### src/rtl/inst_fetcher.sv
// -----------------------------------------------------------------------------
// inst_fetcher
//
// Instruction-fetch stage sitting right after the PC register. It samples the
// current PC, assembles a 32-bit little-endian instruction from four byte reads
// on the memory port, and offers {inst, inst_pc} to decode. After decode takes
// the word it pulses pc_update so the PC register advances.
//
// Optional feature macro: ICACHE_EN
//   When defined, a direct-mapped one-word-per-line I-cache is looked up on
//   pc_in while idle. A hit skips the memory port entirely. Without the macro
//   every fetch goes to memory.
//
// Parameters
//   ADDR_LEN      address / instruction width (32)
//   ICACHE_IDX_W  cache index bits, only present with ICACHE_EN (5 -> 32 lines)
//
// Ports
//   clk          clock, rising edge
//   rst          asynchronous active-low reset
//   pc_in        current PC from the PC register
//   pc_update    one-cycle pulse advancing the PC register
//   flush        abort current fetch, return to IDLE
//   mem_req      byte-read request
//   mem_addr     byte address of the request
//   mem_gnt      request accepted this cycle
//   mem_rdata    read byte, valid the cycle after its grant
//   inst_valid   instruction available to decode
//   inst         instruction word
//   inst_pc      PC of inst
//   inst_ready   decode accepts inst this cycle
//   dbg_state    current FSM state (0 IDLE, 1 FETCH, 2 OUT, 3 ADV)
//
// Handshake: a word transfers on a rising edge where inst_valid and inst_ready
// are both high and flush is low. Once inst_valid is raised, inst and inst_pc
// hold stable and inst_valid stays high until that transfer, a flush, or reset.
// -----------------------------------------------------------------------------
module inst_fetcher #(
    parameter int ADDR_LEN = 32
`ifdef ICACHE_EN
    ,
    parameter int ICACHE_IDX_W = 5
`endif
) (
    input  logic                clk,
    input  logic                rst,
    input  logic [ADDR_LEN-1:0] pc_in,
    output logic                pc_update,
    input  logic                flush,
    output logic                mem_req,
    output logic [ADDR_LEN-1:0] mem_addr,
    input  logic                mem_gnt,
    input  logic [7:0]          mem_rdata,
    output logic                inst_valid,
    output logic [ADDR_LEN-1:0] inst,
    output logic [ADDR_LEN-1:0] inst_pc,
    input  logic                inst_ready,
    output logic [1:0]          dbg_state
);

    typedef enum logic [1:0] {
        S_IDLE  = 2'd0,
        S_FETCH = 2'd1,
        S_OUT   = 2'd2,
        S_ADV   = 2'd3
    } state_t;

    state_t              state_q;
    logic [ADDR_LEN-1:0] fetch_pc_q;
    logic [ADDR_LEN-1:0] mem_addr_q;
    logic [ADDR_LEN-1:0] inst_q;
    logic [2:0]          issue_cnt_q;
    logic [2:0]          recv_cnt_q;
    logic                mem_req_q;
    logic                gnt_q;      // a grant happened last cycle -> byte on mem_rdata now
    logic                inst_valid_q;
    logic                pc_update_q;

    logic [ADDR_LEN-1:0] inst_d;     // inst_q with the arriving byte merged in
    logic                last_byte;  // fourth byte is being captured this cycle
    logic                cache_hit;
    logic [ADDR_LEN-1:0] cache_word;

    always_comb begin
        inst_d = inst_q;
        inst_d[{recv_cnt_q[1:0], 3'b000} +: 8] = mem_rdata;
    end

    assign last_byte = (state_q == S_FETCH) && gnt_q && (recv_cnt_q == 3'd3);

`ifdef ICACHE_EN
    localparam int Lines = 1 << ICACHE_IDX_W;
    localparam int TagW  = ADDR_LEN - ICACHE_IDX_W - 2;

    logic [Lines-1:0]        line_valid_q;
    logic [TagW-1:0]         line_tag_q  [Lines];
    logic [ADDR_LEN-1:0]     line_word_q [Lines];
    logic [ICACHE_IDX_W-1:0] lookup_idx;
    logic [ICACHE_IDX_W-1:0] fill_idx;

    assign lookup_idx = pc_in[ICACHE_IDX_W+1:2];
    assign fill_idx   = fetch_pc_q[ICACHE_IDX_W+1:2];
    assign cache_hit  = line_valid_q[lookup_idx] &&
                        (line_tag_q[lookup_idx] == pc_in[ADDR_LEN-1:ICACHE_IDX_W+2]);
    assign cache_word = line_word_q[lookup_idx];

    // Only valid bits need reset; tag/data are qualified by them. A fetch
    // aborted by flush in its final cycle must not leave a line behind.
    always_ff @(posedge clk or negedge rst) begin
        if (!rst) begin
            line_valid_q <= '0;
        end else if (last_byte && !flush) begin
            line_valid_q[fill_idx] <= 1'b1;
        end
    end

    always_ff @(posedge clk) begin
        if (last_byte && !flush) begin
            line_tag_q[fill_idx]  <= fetch_pc_q[ADDR_LEN-1:ICACHE_IDX_W+2];
            line_word_q[fill_idx] <= inst_d;
        end
    end
`else
    assign cache_hit  = 1'b0;
    assign cache_word = '0;
`endif

    always_ff @(posedge clk or negedge rst) begin
        if (!rst) begin
            state_q      <= S_IDLE;
            fetch_pc_q   <= '0;
            mem_addr_q   <= '0;
            inst_q       <= '0;
            issue_cnt_q  <= '0;
            recv_cnt_q   <= '0;
            mem_req_q    <= 1'b0;
            gnt_q        <= 1'b0;
            inst_valid_q <= 1'b0;
            pc_update_q  <= 1'b0;
        end else begin
            gnt_q <= mem_req_q && mem_gnt;
            if (flush) begin
                // Bytes still in flight land while in IDLE, where they are ignored.
                state_q      <= S_IDLE;
                mem_req_q    <= 1'b0;
                gnt_q        <= 1'b0;
                inst_valid_q <= 1'b0;
                pc_update_q  <= 1'b0;
            end else begin
                case (state_q)
                    S_IDLE: begin
                        fetch_pc_q <= pc_in;
                        if (cache_hit) begin
                            inst_q       <= cache_word;
                            inst_valid_q <= 1'b1;
                            state_q      <= S_OUT;
                        end else begin
                            issue_cnt_q <= '0;
                            recv_cnt_q  <= '0;
                            mem_req_q   <= 1'b1;
                            mem_addr_q  <= pc_in;
                            state_q     <= S_FETCH;
                        end
                    end
                    S_FETCH: begin
                        if (mem_req_q && mem_gnt) begin
                            issue_cnt_q <= issue_cnt_q + 3'd1;
                            mem_addr_q  <= mem_addr_q + ADDR_LEN'(1);
                            if (issue_cnt_q == 3'd3) begin
                                mem_req_q <= 1'b0;
                            end
                        end
                        if (gnt_q) begin
                            inst_q     <= inst_d;
                            recv_cnt_q <= recv_cnt_q + 3'd1;
                        end
                        if (last_byte) begin
                            inst_valid_q <= 1'b1;
                            state_q      <= S_OUT;
                        end
                    end
                    S_OUT: begin
                        if (inst_ready) begin
                            inst_valid_q <= 1'b0;
                            pc_update_q  <= 1'b1;
                            state_q      <= S_ADV;
                        end
                    end
                    S_ADV: begin
                        pc_update_q <= 1'b0;
                        state_q     <= S_IDLE;
                    end
                    default: state_q <= S_IDLE;
                endcase
            end
        end
    end

    // A flush arriving during ADV must keep the PC register from advancing,
    // so the registered pulse is gated by the live flush input.
    assign pc_update  = pc_update_q && !flush;
    assign mem_req    = mem_req_q;
    assign mem_addr   = mem_addr_q;
    assign inst_valid = inst_valid_q;
    assign inst       = inst_q;
    assign inst_pc    = fetch_pc_q;
    assign dbg_state  = state_q;

endmodule

### config.mk
export PLATFORM = asap7
export DESIGN_NAME = inst_fetcher
export DESIGN_NICKNAME = d
export VERILOG_FILES = /design/src/rtl/inst_fetcher.sv
export SDC_FILE = /design/constraint.sdc
export NUM_CORES = 1
export LEC_CHECK = 0
export BUFFER_PORTS_ARGS = -buffer_cell BUFx2_ASAP7_75t_R
export CORE_MARGIN = 1
export CORE_UTILIZATION = 46
export CORNER = TC
export CTS_CLUSTER_SIZE = 25
export DETAILED_ROUTE_END_ITERATION = 12
export PLACE_DENSITY = 0.77
export SKIP_LAST_GASP = 1
export SYNTH_ARGS = -nofsm -noshare
export SYNTH_HDL_FRONTEND = slang
export SYNTH_SLANG_ARGS = --single-unit
### constraint.sdc
# times in ps, capacitances in fF
create_clock -name clk -period 280 [get_ports clk]
set_input_delay 0 -clock clk [delete_from_list [all_inputs] [get_ports clk]]
set_output_delay 0 -clock clk [all_outputs]
set_load 2 [all_outputs]
# Word-level counts from Yosys, hierarchy flattened
# Index checks and enable logic that the tools add are counted.
# totals
output_inout_bits	101
reg_bits	108
# op_classes
mux	23
n_shift	2
n_eq_ne	11
bitwise	1
add_sub_neg	4
n_reduce_logical	18
# op_table
cell	n
$pmux 32 s2	1
$add 32x1->32 const B	1
$bwmux 32	1
$mux 32	1
$shift 8x7->32 const A	1
$shiftx 8x7->32	1
$reduce_and 3->1	5
$pmux 3 s2	2
$mux 1	9
$reduce_bool 3->1	3
$pmux 2 s4	1
$neg 5->7	1
$add 3x1->3 const B	2
$eq 3x2->1 const B	2
$mux 2	3
$mux 3	2
$ne 3x2->1 const B	2
$ne 3x3->1 const B	2
$pmux 1 s2	3
$reduce_and 2->1	3
$eq 2x2->1 const B	2
$logic_and 1x1->1	4
$eq 2x1->1 const B	1
$logic_not 2->1	1
5 further kinds	5

# Depth between registers and ports, before layout
# Gate-level depths: netlist of run 1.
# depth
ltp_word	6
ltp_mapped	8
mapped_depth_nobuf	5

# Worst setup path after synthesis of run 1
# Ideal clock, no wire load.
# synth_path
path_kind	reg-to-reg
startpoint	register mem_addr_q[2], in the netlist mem_addr[2]
endpoint	register mem_addr_q[25], in the netlist mem_addr[25]
path_stages_with_launch	8
arrival_ps	290.1
t_required_ps	251.5
synth_period_minus_slack_ps	318.6
setup_slack_ps	-38.6
path_buffers	2
cell_sequence	DFFASRHQNx1 -> OR5x1 -> BUFx3 -> OR5x1 -> BUFx6f -> OR3x1 -> AO21x1 -> AOI211x1
# synth_between
elab_chain_cells	3
# synth_rtl
item	line_no	rtl
from (decl)	70	logic [ADDR_LEN-1:0] mem_addr_q;
from (signal assigned)	161	mem_addr_q <= pc_in;
from (signal assigned)	168	mem_addr_q <= mem_addr_q + ADDR_LEN'(1);
$add 32x1->32	168	
$mux 32	166	if (mem_req_q && mem_gnt) begin
$pmux 32 s2	150	case (state_q)
# No other way between the ends. The select of a mux whose other input is x is not followed.
# A chain may end at the register's enable or synchronous reset.

# Worst setup path after layout of run 1
# layout_path
startpoint	register mem_addr_q[3], in the netlist mem_addr[3]
endpoint	register mem_addr_q[27], in the netlist mem_addr[27]
# The elaborated chain is that of the path after synthesis.

==> impl_metrics.ini, run 1 <==
[outcome]
outcome = finished with violations
violations = negative setup slack

[drt]
wire_per_inst_um = 1.90
drtAntennaViolNets = 0
routed-wl-m4_um = 263
dr_wl_m3_mm = 1.08
wl_m2_um = 776
drc_errors = 0
dr_total_vias = 7475
viasPerCell = 6.50
firstDrtPassIters = 4
dr.first_iter.drc_count = 151
routed_wl_mm = 2.19

[finish]
drive_above_1_share = 0.470
antenna_cells = 0
synthToLayoutAreaGrowth_pct = 42.4
nets = 1092
final_cell_mix = BUFx2 (293), INVx1 (111), DFFASRHQNx1 (108), TIEHIx1 (108), AO21x1 (63)
fillerInstances = 896
final_common_cell = BUFx2

[pwr]
leakage_nw = 93.3
finalPower_mw = 1.21
powerDensity_mw_per_mm2 = 10200
peakVddDrop_mv = 3.41

[synth]
synth_cell_types = 33
synth-seq-area-share = 0.491
synthCells = 601
avgSynthCellArea_um2 = 0.139
synthArstFlopShare = 1.00
synth_ff_type = DFFASRHQNx1
synth_seq_cells = 108
syn_area_um2 = 83.4
yosysWarnings = 1

[sta]
layout_setup_ws_ps = -21.6
hold_viol_final = 0
fin_skew_ps = 4.95
drv_slew = 0
max_freq_mhz = 3320
slew_headroom = 0.569
fin_tns_setup_ps = -205
rsz0062_at_grt = true
finalCritPeriodShare = 1.08
min_period_ps = 302
tightest_slew_ps = 138
setup_violations = 16

[floorplan]
die-area_um2 = 239
die_w_um = 15.5
core_um2 = 177
initial_core_util = 0.471
num_rows = 49
io_pins = 146
die_y_um = 15.5

[clock_network]
cts_tree = done
clkSinkCount = 108
htree_num_levels = 3
clkSlewWorstSetupHoldPaths_ps = 32
cts.path.max_buffers = 2
clockRootBuffer = BUFx4
clk_latency_ps = 68
cts_made_buffers = 9

[global_routing]
grt_max_degree = 83
grt_pass1_vias = 6967
gr-usage-all-layers = 0.110
grt_pass1_wl_mm = 3.46
grt-ovfl-total = 0

[worst_hold_path]
hold_path.class = primary input to flip-flop
hold_start = pc_in[16]

[job]
drv_cap = 0

[setup_path]
path_class = flip-flop to flip-flop
startpoint_type = flip-flop
crit_fanout = 6
end_kind = flip-flop
startpoint = mem_addr[3]
crit_required_ps = 328
r2r-start = mem_addr[3]
crit_arrival_ps = 350

[place]
dp_hpwl_mm = 1.47
portBuffers = 145
gp_congestion = 0.578
pre_cts_ws_ps = -38.0
## registers in the layout, summed over array words and instances, names as in the netlist
signal and cells:
recv_cnt_q 3, pc_update_q 1, inst_valid 1, gnt_q 1, mem_req 1, dbg_state 2, inst 32, inst_pc 32
issue_cnt_q 3, mem_addr 32
## repair_timing
item	4_1_cts	5_1_grt
hold buffers	143	4
setup buffers	6	3
pin swaps	11	12
cloned	1	0
setup endpoints to repair	19	24
gates resized for setup	2	4
hold endpoints to repair	134	4
## metrics by stage
step | utilization | std cells | instance area, µm² | hold slack, ps
floorplan | - | 708 | 88.1 | -21.2
global placement | 0.593 | 977 | 105 | 12.7
detailed placement | 0.593 | 977 | 105 | 12.6
CTS | 0.665 | 1143 | 118 | 0.116
global route | 0.670 | 1150 | 119 | 0.0977
finish | 0.670 | 1150 | 119 | 2.07
## synth_stat cells, types with 4 or more instances
cell,n,area share
NAND2x1,38,0.040
OR2x2,10,0.010
OAI22x1,11,0.019
OA211x2,6,0.0084
OAI21x1,9,0.013
INVx1,111,0.058
BUFx2,31,0.027
AND2x2,33,0.035
AND3x1,9,0.0094
OA21x2,56,0.069
AO22x1,15,0.024
NOR2x1,17,0.018
AOI22x1,5,0.0087
OR3x1,19,0.020
DFFASRHQNx1,108,0.49
OR5x1,9,0.013
AOI21x1,4,0.0056
NOR3x1,4,0.0077
AO21x1,63,0.066
BUFx3,4,0.0042
OR4x1,21,0.026
## kinds of logic (layout without fill, tap and decap cells)
kind of cell	count (synthesis)	count (layout)	synth area share
DFF	108	108	0.491
buffers and inverters	149	493	0.0927
other	1	108	0.000525
AOI/OAI and AO/OA	180	180	0.233
and+or+nand+nor	163	163	0.183
## report_power, final
part,internal (mW),switching (mW)
logic,0.225,0.221
clock network,0.0942,0.157
registers,0.466,0.0466
## layer usage
metal	GRT usage	up-vias	share of wire
M1	-	2780	-
M2	0.256	4042	0.35
M3	0.223	578	0.49
M4	0.0315	75	0.12
M5	0.0295	0	0.031
M6	0	0	0
M7	0	-	0
## critical path, cell delays in order, from the launching register on
cell and delay, ps:
DFFASRHQNx1 66, OR5x1 62, OR5x1 52, BUFx6f 26, OR2x2 26, OA211x2 32, AOI211x1 16
## area by class of cell
cell class                      count  area, µm²  share of cell area
Timing Repair Buffer              364       28.7               0.242
Clock inverter                      4      0.394             0.00331
Multi-Input combinational cell    343       34.8               0.293
Clock buffer                       12       1.34              0.0113
Tie cell                          108       4.72              0.0398
Tap cell                           98       2.86              0.0241
Sequential cell                   108       40.9               0.345
Inverter                          113       4.97              0.0419
## worst paths after layout
check / to / slack, ps / cells after the start
worst max-delay path: mem_addr[27] / -22 / 6
worst min-delay path: inst_pc[16] / 2 / 5
worst max register to register: mem_addr[27] / -22 / 6
worst min register to register: inst_pc[22] / 60 / 1
max in group asynchronous: inst[16] / 216 / 6
min in group asynchronous: inst_pc[3] / 2 / 5
No activity file was read; power rests on OpenSTA's default activity.
==> run 2, diff against run 1 <==
--- a/config.mk
+++ b/config.mk
@@ -7,11 +7,11 @@
 export LEC_CHECK = 0
 export BUFFER_PORTS_ARGS = -buffer_cell BUFx2_ASAP7_75t_R
 export CORE_MARGIN = 1
-export CORE_UTILIZATION = 46
+export CORE_UTILIZATION = 30
 export CORNER = TC
 export CTS_CLUSTER_SIZE = 25
 export DETAILED_ROUTE_END_ITERATION = 12
-export PLACE_DENSITY = 0.77
+export PLACE_DENSITY = 0.57
 export SKIP_LAST_GASP = 1
 export SYNTH_ARGS = -nofsm -noshare
 export SYNTH_HDL_FRONTEND = slang
==> run 2 against run 1 <==
The run still ends with negative setup slack unresolved. Non-clock buffer count up 19. Sequential share of layout area shrank 0.57 points. Routed wire length grew 2.7%. First-iteration DRC count down 33%. Die area grew 46%. Via count shrank 1.4%. Design area increased by 1.7%. Clock power decreased by 6%.
==> impl_metrics.ini, run 2 (same netlist as run 1, synthesis figures left out) <==
[sta]
tightest_slew_ps = 235
max_freq_mhz = 3320
hold_viol_final = 0
drv_slew = 0
rsz0062_at_grt = true
setup_violations = 15
slew_headroom = 0.264
min_period_ps = 301
layout_setup_ws_ps = -21.5
fin_skew_ps = 6.83
finalCritPeriodShare = 1.08

[drt]
drtAntennaViolNets = 0
routed_wl_mm = 2.25
wire_per_inst_um = 1.88
firstDrtPassIters = 4
dr.first_iter.drc_count = 101
dr_total_vias = 7369
drc_errors = 0
viasPerCell = 6.18

[setup_path]
startpoint_type = flip-flop
crit_fanout = 11
end_kind = flip-flop
crit_required_ps = 331
crit_arrival_ps = 352
path_class = flip-flop to flip-flop

[global_routing]
gr-usage-all-layers = 0.0792
grt-ovfl-total = 0
grt_pass1_wl_mm = 3.54
grt_pass1_vias = 7075
grt_max_degree = 44

[outcome]
violations = negative setup slack
outcome = finished with violations

[worst_hold_path]
hold_path.class = primary input to flip-flop

[floorplan]
die_w_um = 18.7
num_rows = 61
die-area_um2 = 349
io_pins = 146
initial_core_util = 0.304
core_um2 = 274
die_y_um = 18.7

[place]
gp_congestion = 0.572
pre_cts_ws_ps = -22.2
dp_hpwl_mm = 1.62
portBuffers = 145

[job]
drv_cap = 0

[finish]
nets = 1111
final_common_cell = BUFx2
synthToLayoutAreaGrowth_pct = 44.8
drive_above_1_share = 0.478
final_cell_mix = BUFx2 (307), INVx1 (111), DFFASRHQNx1 (108), TIEHIx1 (108), AO21x1 (63)
antenna_cells = 0
post-route-util = 0.441

[clock_network]
clkSinkCount = 108
cts_tree = done
cts.path.max_buffers = 2
clockRootBuffer = BUFx4
htree_num_levels = 3
clk_latency_ps = 70
cts_made_buffers = 9
clkSlewWorstSetupHoldPaths_ps = 33

[pwr]
powerDensity_mw_per_mm2 = 9960
peakVddDrop_mv = 5.34
leakage_nw = 94.7
[run 2: stage by stage]
stage	power (mW)	instances	area, µm²	TNS (ps)	hold WS (ps)
CTS	1.21	1189	120	-180	0.105
global placement	0.933	1010	106	-152	23.4
global route	1.25	1193	121	-280	-0.576
floorplan	0.764	708	88.1	-373	-21.2
detailed placement	0.933	1010	106	-204	21.7
finish	1.20	1193	121	-177	2.55
[run 2: cell type report]
| class | instances | area [µm²] |
|---|---|---|
| fillers | 1457 | 153 |
| flip-flops and latches | 108 | 40.9 |
| multi-input cells | 343 | 34.9 |
| repair buffers | 383 | 29.9 |
| inverters | 113 | 4.97 |
| tie cells | 108 | 4.72 |
| well taps | 122 | 3.56 |
| clock buffers | 9 | 0.919 |
| clock inverters | 7 | 0.816 |
[run 2: critical path, stage by stage (launching register included)]
cell and delay [ps]:
DFFASRHQNx1 66, OR5x1 62, OR5x1 48, BUFx6f 25, OR4x1 44, OAI22x1 15
AO22x1 23
[run 2: where the power goes]
group / switching [mW] / internal, mW
registers: 0.0461 / 0.466
logic: 0.222 / 0.231
clock network: 0.166 / 0.0716
total: 0.434 / 0.769
[run 2: worst paths after layout]
path / from / to / slack, ps / cells past startpoint
setup / recovery: mem_addr[4] / mem_addr[17] / -21 / 6
hold / removal: pc_in[7] / mem_addr[7] / 3 / 5
setup reg to reg: mem_addr[4] / mem_addr[17] / -21 / 6
hold reg to reg: issue_cnt_q[2] / issue_cnt_q[2] / 61 / 1
max in group asynchronous: rst / mem_addr[30] / 178 / 6
min in group asynchronous: rst / inst[20] / 10 / 6
[run 2: per-layer routing]
layer / up-vias / track usage / wire [µm] / part of all wire
M3: 419 / 0.156 / 1050 / 0.47
M4: 60 / 0.0292 / 248 / 0.11
M1: 2818 / - / - / -
M6: 0 / 0 / 0 / 0
M7: - / 0 / 0 / 0
M5: 0 / 0.0146 / 53 / 0.024
M2: 4072 / 0.188 / 896 / 0.40
[run 2: timing repair]
item,4_1_cts,5_1_grt
hold buffers,161,2
setup buffers,2,2
setup endpoints to repair,16,20
gates resized for setup,4,3
pin swaps,15,2
hold endpoints to repair,146,2
==> run 3, diff against run 2 <==
--- a/config.mk
+++ b/config.mk
@@ -5,13 +5,14 @@
 export SDC_FILE = /design/constraint.sdc
 export NUM_CORES = 1
 export LEC_CHECK = 0
+export ABC_AREA = 1
 export BUFFER_PORTS_ARGS = -buffer_cell BUFx2_ASAP7_75t_R
 export CORE_MARGIN = 1
 export CORE_UTILIZATION = 30
 export CORNER = TC
 export CTS_CLUSTER_SIZE = 25
 export DETAILED_ROUTE_END_ITERATION = 12
-export PLACE_DENSITY = 0.57
+export PLACE_DENSITY = 0.56
 export SKIP_LAST_GASP = 1
 export SYNTH_ARGS = -nofsm -noshare
 export SYNTH_HDL_FRONTEND = slang
==> run 3 against run 2 <==
Global-route usage is 0.10 points lower. Non-clock buffer count stayed put. Die area is 7.5% higher. Utilization fell by 1.7 points. Via count grew 2.4%. Critical path depth rose by 1. Largest cell class is now multi-input combinational cells. Area after synthesis increased by 8.5%. First-iteration DRC count increased by 11%. The flow now finishes without violations.
==> impl_metrics.ini, run 3 <==
[synth]
yosysMostFrequentCell = NOR2x1
yosysWarnings = 1
synth.top_cell.area_share = 0.453
synth_top_cell_by_area = DFFASRHQNx1
synth_cell_types = 31
synth_seq_cells = 108
synth_ff_type = DFFASRHQNx1
synthArstFlopShare = 1.00
synth_commonest_cells = NOR2x1 (129), INVx1 (119), DFFASRHQNx1 (108)
syn_area_um2 = 90.4
synth-seq-area-share = 0.453
avgSynthCellArea_um2 = 0.133
synth_area_leaders = DFFASRHQNx1 (45%), NOR2x1 (12%), AO21x1 (9.8%)
synthCells = 682

[global_routing]
gr-usage-all-layers = 0.0782
grt_max_degree = 42
grt_pass1_wl_mm = 3.66
grt_pass1_vias = 7349
grt-ovfl-total = 0

[drt]
routed-wl-m4_um = 168
drtAntennaViolNets = 0
dr_total_vias = 7544
drc_errors = 0
firstDrtPassIters = 4
wl_m2_um = 940
wire_per_inst_um = 1.82
viasPerCell = 5.86
dr.first_iter.drc_count = 112
dr_wl_m3_mm = 1.15
routed_wl_mm = 2.35

[clock_network]
post_cts_resized = 0
cts_made_buffers = 9
clkSinkCount = 108
htree_num_levels = 3
clk_latency_ps = 71
cts_tree = done
clkSlewWorstSetupHoldPaths_ps = 34
cts.path.max_buffers = 2
clockRootBuffer = BUFx4

[setup_path]
crit_fanout = 4
startpoint_type = flip-flop
path_class = flip-flop to flip-flop
end_kind = flip-flop
crit_arrival_ps = 327
crit_required_ps = 336

[finish]
nets = 1200
final_cell_mix = BUFx2 (338), NOR2x1 (129), INVx1 (119)
synthToLayoutAreaGrowth_pct = 40.2
post-route-util = 0.423
drive_above_1_share = 0.380
antenna_cells = 0
final_area_um2 = 127
final_common_cell = BUFx2

[outcome]
outcome = finished, final reports clean

[place]
place_area_um2 = 110
dp_hpwl_mm = 1.68
portBuffers = 145
gp_congestion = 0.575

[floorplan]
die_w_um = 19.4
die-area_um2 = 375
num_rows = 64
io_pins = 146
die_y_um = 19.4
core_um2 = 300
initial_core_util = 0.302

[pwr]
leakage_nw = 89.3
powerDensity_mw_per_mm2 = 13000
peakVddDrop_mv = 3.59

[sta]
max_freq_mhz = 3680
min_period_ps = 272
tightest_slew_ps = 161
hold_viol_final = 0
drv_slew = 0
fin_tns_setup_ps = 0
rsz0062_at_grt = true
slew_headroom = 0.496
fin_skew_ps = 6.34
setup_violations = 0
finalCritPeriodShare = 0.971

[job]
drv_cap = 0

[worst_hold_path]
hold_path.class = primary input to flip-flop
[run 3: logic make-up (layout without fill, tap and decap cells)]
family	Yosys count	in the layout	synth area share
other	1	108	0.000484
buffers and inverters	150	521	0.0921
AND/OR/NAND/NOR	224	224	0.226
flip-flops	108	108	0.453
XOR/XNOR	2	2	0.00355
AO/OA/AOI/OAI	197	197	0.225
[run 3: critical path, stage by stage, from the launching register on]
cell and delay, ps:
DFFASRHQNx1 79, NOR2x1 32, NAND2x1 28, NOR2x1 28
NAND2x1 26, XOR2x2 32, NAND2x1 10, AO21x1 21
[run 3: path summary, 6_finish.rpt]
path                                start        endpoint  slack, ps  cells after the start
max                          mem_addr[15]    mem_addr[16]          8                      7
max reg2reg                  mem_addr[15]    mem_addr[16]          8                      7
min in group asynchronous             rst     inst_pc[15]         12                      6
min                              pc_in[5]     mem_addr[5]          3                      6
min reg2reg                issue_cnt_q[1]  issue_cnt_q[1]         58                      1
max in group asynchronous             rst     inst_pc[22]        197                      6
[run 3: repair_timing]
action	in CTS	in global routing
hold buffers	193	1
setup buffers	0	5
endpoints found under the hold margin	137	1
setup endpoints to repair	0	21
[run 3: power by group]
group          switching (mW)  internal (mW)  total [mW]
combinational           0.399          0.355       0.754
sequential              0.104          0.535       0.638
clock                   0.169         0.0855       0.255
total                   0.672          0.975        1.65
[run 3: per-layer routing]
metal / vias to the layer above / GRT usage / part of all wire
M3: 351 / 0.161 / 0.49
M5: 0 / 0.0217 / 0.041
M6: 0 / 0 / 0
M7: - / 0 / 0
M4: 103 / 0.0212 / 0.071
M1: 2967 / - / -
M2: 4123 / 0.177 / 0.40
[run 3: per-stage QoR]
step / hold slack [ps] / setup slack [ps] / power [mW] / cells
final: 2.76 / 8.17 / 1.65 / 1288
after global routing: 0.319 / -3.75 / 1.72 / 1288
after detailed placement: 23.1 / 8.91 / 1.33 / 1073
after CTS: 0.0660 / 6.58 / 1.65 / 1282
after global placement: 23.5 / 12.7 / 1.33 / 1073
after floorplan: -21.2 / 6.36 / 1.10 / 789
[run 3: layout make-up]
class | count | area [µm²]
inverters | 122 | 5.41
clock inverters | 6 | 0.758
flip-flops and latches | 108 | 40.9
fillers | 1594 | 173
well taps | 128 | 3.73
multi-input cells | 423 | 41.1
tie cells | 108 | 4.72
repair buffers | 383 | 29.0
clock buffers | 10 | 1.12
